<file path="src/rtl/checker_pkg.sv">
// checker_pkg: shared widths, FSM state encoding and location helpers for the checkers input stage
// Location encoding is {x[2:0], y[2:0]}; loc_x()/loc_y() split a location into its coordinates.
package checker_pkg;
    localparam int LOC_W     = 6;
    localparam int COORD_W   = 3;
    localparam int NUM_SLOTS = 4;
    localparam int SLOT_W    = 7;
    typedef enum logic [1:0] {PICK, PLACE, COOLDOWN} state_t;
    function automatic logic [COORD_W-1:0] loc_x(input logic [LOC_W-1:0] loc);
        return loc[LOC_W-1:COORD_W];
    endfunction
    function automatic logic [COORD_W-1:0] loc_y(input logic [LOC_W-1:0] loc);
        return loc[COORD_W-1:0];
    endfunction
endpackage

</file>
<file path="src/rtl/btn_debounce.sv">
// btn_debounce: synchronizes and debounces one raw active-low pushbutton
// Ports:
//   clk, rst  clock and asynchronous active-low reset
//   btn_n     raw pushbutton, active-low, asynchronous
//   pressed   debounced level, 1 = held
//   press_evt 1-cycle pulse on the debounced released->pressed edge
module btn_debounce #(
    parameter int DEBOUNCE_CYCLES = 500000
) (
    input  logic clk,
    input  logic rst,
    input  logic btn_n,
    output logic pressed,
    output logic press_evt
);
    localparam int CW = $clog2(DEBOUNCE_CYCLES + 1);
    localparam logic [CW-1:0] LAST = CW'(DEBOUNCE_CYCLES - 1);
    logic s1, s2, differ;
    logic [CW-1:0] cnt;
    // the counter only runs while the synchronized level disagrees with the accepted level
    assign differ = (~s2) != pressed;
    always_ff @(posedge clk or negedge rst) begin
        if (!rst) begin
            s1        <= 1'b1;
            s2        <= 1'b1;
            cnt       <= '0;
            pressed   <= 1'b0;
            press_evt <= 1'b0;
        end else begin
            s1        <= btn_n;
            s2        <= s1;
            press_evt <= differ && cnt == LAST && !pressed;
            if (!differ)
                cnt <= '0;
            else if (cnt == LAST) begin
                cnt     <= '0;
                pressed <= ~pressed;
            end else
                cnt <= cnt + 1'b1;
        end
    end
endmodule

</file>
<file path="src/rtl/board_cursor_ctrl.sv">
// board_cursor_ctrl: debounced 8x8 board cursor and pick/place select front end for the checkers game logic
// Ports:
//   clk, rst                 clock and asynchronous active-low reset
//   btn_*_n                  raw active-low pushbuttons (up, down, left, right, sel)
//   legal_move               4 slots x {valid, loc[5:0]} from the game logic
//   cursor_loc               current cursor location
//   select_loc               location presented to the game logic, changes only on accepted selects
//   place_phase              1 while a piece is picked and awaiting its destination
//   sel_strobe/reject_strobe 1-cycle pulses for accepted/refused select presses
// Build option: LEGAL_FILTER_EN makes a place commit require a matching valid legal_move slot.
module board_cursor_ctrl
    import checker_pkg::*;
#(
    parameter int DEBOUNCE_CYCLES = 500000,
    parameter int COOLDOWN_CYCLES = 8
) (
    input  logic        clk,
    input  logic        rst,
    input  logic        btn_up_n,
    input  logic        btn_down_n,
    input  logic        btn_left_n,
    input  logic        btn_right_n,
    input  logic        btn_sel_n,
    input  logic [27:0] legal_move,
    output logic [5:0]  cursor_loc,
    output logic [5:0]  select_loc,
    output logic        place_phase,
    output logic        sel_strobe,
    output logic        reject_strobe
);
    localparam int CDW = $clog2(COOLDOWN_CYCLES + 1);
    localparam logic [CDW-1:0] CD_LOAD = CDW'(COOLDOWN_CYCLES);
    logic [4:0] btn_n, evt, level_unused;
    logic [COORD_W-1:0] dx, dy;
    logic [LOC_W-1:0] select_n;
    logic [CDW-1:0] cd, cd_n;
    logic sel_n, rej_n, legal;
    state_t state, state_n;
    assign btn_n = {btn_sel_n, btn_right_n, btn_left_n, btn_down_n, btn_up_n};
    for (genvar i = 0; i < 5; i++) begin : gen_db
        btn_debounce #(.DEBOUNCE_CYCLES(DEBOUNCE_CYCLES)) u_db (
            .clk(clk),
            .rst(rst),
            .btn_n(btn_n[i]),
            .pressed(level_unused[i]),
            .press_evt(evt[i])
        );
    end
    // opposite moves in the same cycle cancel; adding '1 is a wrapping decrement
    assign dy = evt[0] && !evt[1] ? COORD_W'(1) : evt[1] && !evt[0] ? '1 : '0;
    assign dx = evt[3] && !evt[2] ? COORD_W'(1) : evt[2] && !evt[3] ? '1 : '0;
`ifdef LEGAL_FILTER_EN
    always_comb begin
        legal = 1'b0;
        for (int k = 0; k < NUM_SLOTS; k++)
            legal |= legal_move[SLOT_W*k+LOC_W] && legal_move[SLOT_W*k +: LOC_W] == cursor_loc;
    end
`else
    logic legal_move_unused;
    assign legal_move_unused = ^legal_move;
    assign legal = 1'b1;
`endif
    // actions use the registered (pre-move) cursor_loc even when a move lands in the same cycle
    always_comb begin
        state_n  = state;
        select_n = select_loc;
        cd_n     = cd;
        sel_n    = 1'b0;
        rej_n    = 1'b0;
        case (state)
            PICK: if (evt[4]) begin
                select_n = cursor_loc;
                sel_n    = 1'b1;
                state_n  = PLACE;
            end
            PLACE: if (evt[4]) begin
                if (cursor_loc == select_loc || !legal)
                    rej_n = 1'b1;
                else begin
                    select_n = cursor_loc;
                    sel_n    = 1'b1;
                    cd_n     = CD_LOAD;
                    state_n  = COOLDOWN;
                end
            end
            default: begin
                rej_n = evt[4];
                cd_n  = cd <= CDW'(1) ? '0 : cd - 1'b1;
                state_n = cd <= CDW'(1) ? PICK : COOLDOWN;
            end
        endcase
    end
    always_ff @(posedge clk or negedge rst) begin
        if (!rst) begin
            state         <= PICK;
            cursor_loc    <= '0;
            select_loc    <= '0;
            cd            <= '0;
            sel_strobe    <= 1'b0;
            reject_strobe <= 1'b0;
        end else begin
            state         <= state_n;
            cursor_loc    <= {loc_x(cursor_loc) + dx, loc_y(cursor_loc) + dy};
            select_loc    <= select_n;
            cd            <= cd_n;
            sel_strobe    <= sel_n;
            reject_strobe <= rej_n;
        end
    end
    assign place_phase = state == PLACE;
endmodule

</file>
<file path="config.mk">
export PLATFORM = asap7
export DESIGN_NAME = board_cursor_ctrl
export DESIGN_NICKNAME = d
export VERILOG_FILES = /design/src/rtl/checker_pkg.sv /design/src/rtl/btn_debounce.sv /design/src/rtl/board_cursor_ctrl.sv
export SDC_FILE = /design/constraint.sdc
export NUM_CORES = 1
export LEC_CHECK = 0
export ABC_AREA = 1
export ABC_CLOCK_PERIOD_IN_PS = 261
export BUFFER_PORTS_ARGS = -buffer_cell BUFx2_ASAP7_75t_R
export CORE_AREA = 1 1 11.4 21.8
export CORNER = TC
export DETAILED_ROUTE_END_ITERATION = 8
export DIE_AREA = 0 0 12.4 22.8
export PLACE_DENSITY = 0.78
export SETUP_SLACK_MARGIN = 5.0
export SLEW_MARGIN = 20
export SYNTH_ARGS = -nofsm -noshare
export SYNTH_HDL_FRONTEND = slang
export SYNTH_SLANG_ARGS = --single-unit
</file>
<file path="constraint.sdc">
# times in ps, capacitances in fF
create_clock -name clk -period 261 [get_ports clk]
set_input_delay 0 -clock clk [delete_from_list [all_inputs] [get_ports clk]]
set_output_delay 0 -clock clk [all_outputs]
set_load 5 [all_outputs]
</file>
==> results of run 1 <==
## registers in the layout (all words and copies together) (netlist names), 4 cells and up
register	flops
cd	4
cursor_loc	6
gen_db.u_db.cnt	95
gen_db.u_db.press_evt	5
gen_db.u_db.pressed	5
gen_db.u_db.s1	5
gen_db.u_db.s2	5
select_loc	6
## worst register-to-register path: cells and delay by family (launching register included)
kind                   cells  stage delay, ps
AOI/OAI and AO/OA          1              30
and+or+nand+nor            5             105
buffers and inverters      1              28
DFF                        1              70
## through the flow
| stage | power (uW) | hold slack [ps] | util |
|---|---|---|---|
| 6_report | 1080 | 9.98 | 0.664 |
| 5_1_grt | 1110 | 10.9 | 0.664 |
| 4_1_cts | 1080 | 9.28 | 0.661 |
| 3_5_place_dp | 442 | 5.75 | 0.624 |
| 3_3_place_gp | 441 | 5.39 | 0.624 |
| 2_1_floorplan | 413 | -26.7 | - |
## power by group through the flow
stage | combinational, uW | sequential [uW] | clock (uW)
2_1_floorplan | 39.3 | 374 | 0
3_3_place_gp | 67.6 | 374 | 0
3_5_place_dp | 68.1 | 374 | 0
4_1_cts | 76.8 | 366 | 641
5_1_grt | 83.8 | 366 | 661
6_report | 78.8 | 365 | 635
## layer usage
layer / track usage / vias to the layer above
M1: - / 3023
M2: 0.150 / 4181
M3: 0.226 / 205
M4: 0.0229 / 25
M5: 0.0247 / 0
M6: 0 / 0
M7: 0 / -
## path summary, 6_finish.rpt
kind | from | end | slack [ps] | depth (start not counted)
min in group clk | btn_down_n | gen_db[1].u_db.s1$_DFF_PN1_ | 17 | 7
setup reg to reg | gen_db[1].u_db.cnt[0]$_DFF_PN0_ | gen_db[1].u_db.cnt[18]$_DFF_PN0_ | 8 | 7
hold / removal | rst | gen_db[1].u_db.cnt[18]$_DFF_PN0_ | 10 | 5
setup / recovery | gen_db[1].u_db.cnt[0]$_DFF_PN0_ | gen_db[1].u_db.cnt[18]$_DFF_PN0_ | 8 | 7
max in group asynchronous | rst | gen_db[3].u_db.s1$_DFF_PN1_ | 110 | 6
hold reg to reg | gen_db[4].u_db.s1$_DFF_PN1_ | gen_db[4].u_db.s2$_DFF_PN1_ | 47 | 1
## cell type report
cell class | count | share of cell area
clock inverters | 8 | 0.00485
well taps | 152 | 0.0314
inverters | 130 | 0.0414
multi-input cells | 560 | 0.411
tie cells | 135 | 0.0418
flip-flops and latches | 135 | 0.362
repair buffers | 123 | 0.0748
clock buffers | 24 | 0.0333
## logic make-up (layout without fill, tap and decap cells)
family / Yosys count / count (layout) / synth area share
AOI/OAI and AO/OA: 105 / 105 / 0.0985
buffers and inverters: 135 / 285 / 0.0546
DFF: 135 / 135 / 0.443
other: 1 / 135 / 0.000379
xor gates and xnor gates: 35 / 35 / 0.0486
and+or+nand+nor: 420 / 420 / 0.355
## cells in the final DEF, fill, tap and decap left out, drive strengths merged, types with 17 or more instances in the layout
cell,Yosys,layout
AND2,37,37
NOR2,127,127
AOI21,29,29
AND3,62,62
OR3,17,17
NAND2,128,128
AO21,23,23
TIEHI,1,135
XOR2,31,31
OAI21,37,37
DFFASRHQN,135,135
NAND3,20,20
BUF,5,147
INV,130,138
## repair_timing
item	4_1_cts	5_1_grt
resized for setup	0	2
hold buffers	34	0
setup buffers	0	7
endpoints found under the hold margin	140	0
endpoints found under the setup margin	0	14
==> impl_metrics.ini, run 1 <==
[drt]
top_routing_layer_used = M5
drt-wirelength-per-cell_um = 1.55
routed_wl_um = 1970
vias = 7434
post_route_drc = 0
route.antenna.remaining_nets = 0
m3WireLength_um = 1240
m4WireLength_um = 94
detail_route.wirelength.m2_um = 586
route.detailed.vias_per_inst = 5.87
drt_pre_antenna_iters = 4
detail_route.iter0.violations = 112

[place]
gpl.final_weighted_congestion = 0.557
dp_worst_setup_slack_ps = 8.75
placement.io_buffers = 21
dp_cells = 1194
detailed_place.area_sq_um = 133
dpl.hpwl_um = 1540

[yosys]
flip_flop_and_latch_count_after_synthesis = 135
postSynth.asyncResetShare = 1.00
yosys_warnings = 1
yosysTopAreaCell = DFFASRHQNx1_ASAP7_75t_R
synthesis.instances = 831
synth.cell_area_sq_um = 115
dominant_cells_by_area_after_synthesis = DFFASRHQNx1_ASAP7_75t_R (44%), NAND2x1_ASAP7_75t_R (8.8%), NOR2x1_ASAP7_75t_R (8.3%)
synth_top_area_share = 0.443
yosys-top-cells-count = DFFASRHQNx1_ASAP7_75t_R (135), INVx1_ASAP7_75t_R (121), NAND2x1_ASAP7_75t_R (116)
syn-mean-instance-area_sq_um = 0.139
netlist-cell-type-count = 29
ys_dominant_reg_cell = DFFASRHQNx1_ASAP7_75t_R
count_leader_synth = DFFASRHQNx1_ASAP7_75t_R
seq_area_frac_synth = 0.443

[pwr]
power.switching_uw = 309
cell_internal_pwr_uw = 770
swShare = 0.286
total_leakage_power_uw = 0.105
power_frac_seq = 0.339
power_frac_clock = 0.588
vdd.ir_drop.worst_mv = 7.01
power.combinational.fraction = 0.073
power-per-cell-area_nw_per_um2 = 7630

[floorplan]
design.die.area_sq_um = 283
die_width_um = 12.4
std_cell_rows = 76
die_h_um = 22.8
starting_density_of_the_core = 0.543
top_level_ports = 50
area_inside_the_core_boundary_sq_um = 213

[hold_path]
min_path_type = in -> async

[clock_tree]
clock-sinks = 135
cts_root_buffer = BUFx4_ASAP7_75t_R
clk_transition_reported_paths_ps = 14
total_clock_buffers_created_by_cts = 17
cts_tree = built
h_tree_level_count = 4
clk_path_buf_depth = 2
clock_latency_ps = 86

[sta]
worst_clock_skew_ps = 6.06
fmax_mhz = 3960
final.period_utilization = 0.968
hold_violations = 0
setup_viol = 0
fin_tns_setup_ps = 0
worstMarginPinSlew_ps = 176
final.setup.worst_slack_ps = 8.41
rsz0062_at_grt = true
max_slew_margin = 0.449
final-max-slew-violation-count = 0
period_needed_ps = 253

[layout]
instances_no_fill = 1267
synthToLayoutAreaGrowth_pct = 22.5
design.final.nets = 1137
antenna-diode-count = 0
multi_input_comb_area_sq_um = 58.0
post_route_cells_drive_above_1_share = 0.257
finalInstanceArea_sq_um = 141
fillCellCount = 1171
final-seq-area_sq_um = 51.2

[worst_setup_path]
worst-endpoint-required_ps = 326
cpPeakStageDelay_ps = 70
crit_chain = NOR2x2, NAND3x1, NOR2x1, AOI21x1, BUFx3, NAND2x1, NOR2x1
critical_setup_path_kind = reg -> reg
crit_top_cell = NOR2x1_ASAP7_75t_R
critPathSlowestCell = DFFASRHQNx1_ASAP7_75t_R
timing.critical_path.fanout_max = 6
startpoint_kind_of_the_worst_setup_timing_path = flip-flop
worst_ep_arrival_time_ps = 317
path_buf_inv = 1
worst_setup_path_end_kind = flip-flop
family_with_the_most_delay_on_the_worst_path = simple AND/OR/NAND/NOR gates

[global_route]
grt_max_degree = 55
gr-total-overflow = 0
via_count_of_the_first_global_routing_pass = 7569
groute.usage.overall = 0.0891
global_route_wire_length_before_repair_um = 3280

[job]
maxCapViolCount = 0

[outcome]
outcome = complete, no violations
Power figures use the tool's default switching activity.
==> run 2: changes to the inputs <==
--- a/config.mk
+++ b/config.mk
@@ -8,11 +8,12 @@
 export ABC_AREA = 1
 export ABC_CLOCK_PERIOD_IN_PS = 261
 export BUFFER_PORTS_ARGS = -buffer_cell BUFx2_ASAP7_75t_R
-export CORE_AREA = 1 1 11.4 21.8
+export CORE_AREA = 1 1 12.5 24
 export CORNER = TC
 export DETAILED_ROUTE_END_ITERATION = 8
-export DIE_AREA = 0 0 12.4 22.8
-export PLACE_DENSITY = 0.78
+export DIE_AREA = 0 0 13.5 25
+export HOLD_SLACK_MARGIN = 10.0
+export PLACE_DENSITY = 0.67
 export SETUP_SLACK_MARGIN = 5.0
 export SLEW_MARGIN = 20
 export SYNTH_ARGS = -nofsm -noshare
==> run 2 against run 1 <==
Effect of this change:
- non-clock buffer count increased by 11
- sequential share of layout area shrank 0.72 points
- utilization decreased by 11 points
- hold slack improved by 3.7 ps
- clock-buffer cell count unchanged
- die area increased by 19%
- worst setup slack worse by 4.6 ps
- final area grew 2.0%
- register-to-register slack got worse by 5 ps
- fmax decreased by 1.8%
- critical path type unchanged
- largest cell class unchanged
==> impl_metrics.ini, run 2 (same netlist as run 1, synthesis figures left out) <==
[outcome]
outcome = complete, no violations

[layout]
fillCellCount = 1410
post_route_cells_drive_above_1_share = 0.264
mostFrequentLayoutCells = DFFASRHQNx1_ASAP7_75t_R (135), TIEHIx1_ASAP7_75t_R (135), INVx1_ASAP7_75t_R (121), NAND2x1_ASAP7_75t_R (116), NOR2x1_ASAP7_75t_R (110)
largest-register = gen_db.u_db.cnt
multi_input_comb_area_sq_um = 58.0
final-seq-area_sq_um = 51.2
design.final.nets = 1148
synthToLayoutAreaGrowth_pct = 25.0
instances_no_fill = 1294
largest_registers = gen_db.u_db.cnt x95, cursor_loc x6, select_loc x6
largest_register_ff_count = 95
antenna-diode-count = 0

[sta]
fin_tns_setup_ps = 0
setup_viol = 0
rsz0062_at_grt = true
max_slew_margin = 0.387
worst_clock_skew_ps = 5.88
fmax_mhz = 3890
final.setup.worst_slack_ps = 3.76
final-max-slew-violation-count = 0
period_needed_ps = 257
hold_ws_ps = 13.7
worstMarginPinSlew_ps = 196
hold_violations = 0
final.period_utilization = 0.986

[drt]
drt_pre_antenna_iters = 3
routed_wl_um = 2070
post_route_drc = 0
detail_route.iter0.violations = 84
route.detailed.vias_per_inst = 5.81
route.antenna.remaining_nets = 0
drt-wirelength-per-cell_um = 1.60
vias = 7517

[clock_tree]
cts_root_buffer = BUFx8_ASAP7_75t_R
total_clock_buffers_created_by_cts = 17
h_tree_level_count = 4
clk_path_buf_depth = 2
clk_transition_reported_paths_ps = 13
clock_latency_ps = 79
cts_tree = built
clock-sinks = 135

[pwr]
p_total_uw = 1260
power-per-cell-area_nw_per_um2 = 8760
vdd.ir_drop.worst_mv = 3.98
total_leakage_power_uw = 0.110

[worst_setup_path]
reg_to_reg_critical_path_endpoint = gen_db[1].u_db.cnt[9]$_DFF_PN0_
crit_top_cell = NAND2x1_ASAP7_75t_R
worst-endpoint-required_ps = 318
regToRegStartpoint = gen_db[1].u_db.cnt[1]$_DFF_PN0_
ff2ff_path_depth = 7
critical_setup_path_kind = reg -> reg
startpoint_kind_of_the_worst_setup_timing_path = flip-flop
worst_setup_path_end_kind = flip-flop
worst_ep_arrival_time_ps = 314
crit_chain = NOR2x2, NAND2x1, NOR2x1, AND2x2, INVx1, NAND2x1, AND3x1
regToRegSetupSlack_ps = 4
critPathSlowestCell = DFFASRHQNx1_ASAP7_75t_R
cpPeakStageDelay_ps = 71
timing.critical_path.fanout_max = 6

[floorplan]
die_h_um = 25
std_cell_rows = 84
die_width_um = 13.5
design.die.area_sq_um = 338
top_level_ports = 50
starting_density_of_the_core = 0.445
area_inside_the_core_boundary_sq_um = 260

[place]
dp_worst_setup_slack_ps = 1.27
placement.io_buffers = 21
dp_cells = 1210
dpl.hpwl_um = 1570
gpl.final_weighted_congestion = 0.543

[job]
maxCapViolCount = 0

[global_route]
groute.usage.overall = 0.0804
global_route_wire_length_before_repair_um = 3430
via_count_of_the_first_global_routing_pass = 7431
grt_max_degree = 37
gr-total-overflow = 0

[hold_path]
min_path_type = in -> async
-- run 2: changes by cell type in the layout (fill, tap and decap cells not counted), moves of 2 or more --
cell,before,now
NOR2x2_ASAP7_75t_R,19,17
BUFx2_ASAP7_75t_R,54,57
INVx3_ASAP7_75t_R,6,4
NOR2x1_ASAP7_75t_R,108,110
BUFx16f_ASAP7_75t_R,0,16
BUFx3_ASAP7_75t_R,63,73
BUFx10_ASAP7_75t_R,20,3
INVx5_ASAP7_75t_R,1,4
-- run 2: layout make-up --
cell class                 instances  area share
clock buffer                      24      0.0445
clock inverter                     8     0.00505
inverter                         130      0.0405
multi-input combinational        560       0.402
sequential                       135       0.355
tap                              168      0.0340
tie                              135      0.0409
timing repair buffer             134      0.0778
-- run 2: worst max path at each step --
stage                                    startpoint                              end  cells past startpoint
floorplan                      state[1]$_DFFE_PN0P_        select_loc[4]$_DFFE_PN0P_                      7
global placement    gen_db[1].u_db.cnt[0]$_DFF_PN0_  gen_db[1].u_db.cnt[9]$_DFF_PN0_                      7
detailed placement  gen_db[1].u_db.cnt[0]$_DFF_PN0_  gen_db[1].u_db.cnt[9]$_DFF_PN0_                      7
CTS                 gen_db[1].u_db.cnt[1]$_DFF_PN0_  gen_db[1].u_db.cnt[9]$_DFF_PN0_                      7
global route        gen_db[1].u_db.cnt[1]$_DFF_PN0_  gen_db[1].u_db.cnt[9]$_DFF_PN0_                      7
finish              gen_db[1].u_db.cnt[1]$_DFF_PN0_  gen_db[1].u_db.cnt[9]$_DFF_PN0_                      7
-- run 2: per-layer routing --
layer | routed length, um | share of wire | vias up | track usage
M7 | 0 | 0 | - | 0
M6 | 0 | 0 | 0 | 0
M5 | 41 | 0.020 | 0 | 0.0256
M4 | 92 | 0.044 | 31 | 0.0191
M3 | 1300 | 0.63 | 189 | 0.201
M2 | 640 | 0.31 | 4253 | 0.138
M1 | - | - | 3044 | -
-- run 2: worst max-delay path, delay by kind of cell, from the launching register on --
kind | cells | cell delay (ps)
simple gates | 6 | 149
flops | 1 | 71
buf+inv | 1 | 14
-- run 2: what timing repair did --
action	4_1_cts	5_1_grt
gates resized for setup	0	1
setup buffers	1	16
hold buffers	35	0
setup endpoints to repair	1	21
cloned	0	0
pin swaps	0	14
hold endpoints to repair	137	0
-- run 2: per-stage QoR --
step | area (sq um) | utilization
2_1_floorplan | 121 | -
3_3_place_gp | 133 | 0.512
3_5_place_dp | 133 | 0.512
4_1_cts | 143 | 0.549
5_1_grt | 144 | 0.556
6_report | 144 | 0.556
-- run 2: power by group --
group | switching [uW] | total (uW) | leakage (uW) | internal [uW]
Clock | 292 | 819 | 0.0108 | 527
Sequential | 7.21 | 366 | 0.0196 | 359
Combinational | 51.0 | 78.3 | 0.0795 | 27.2
Total | 350 | 1260 | 0.110 | 914
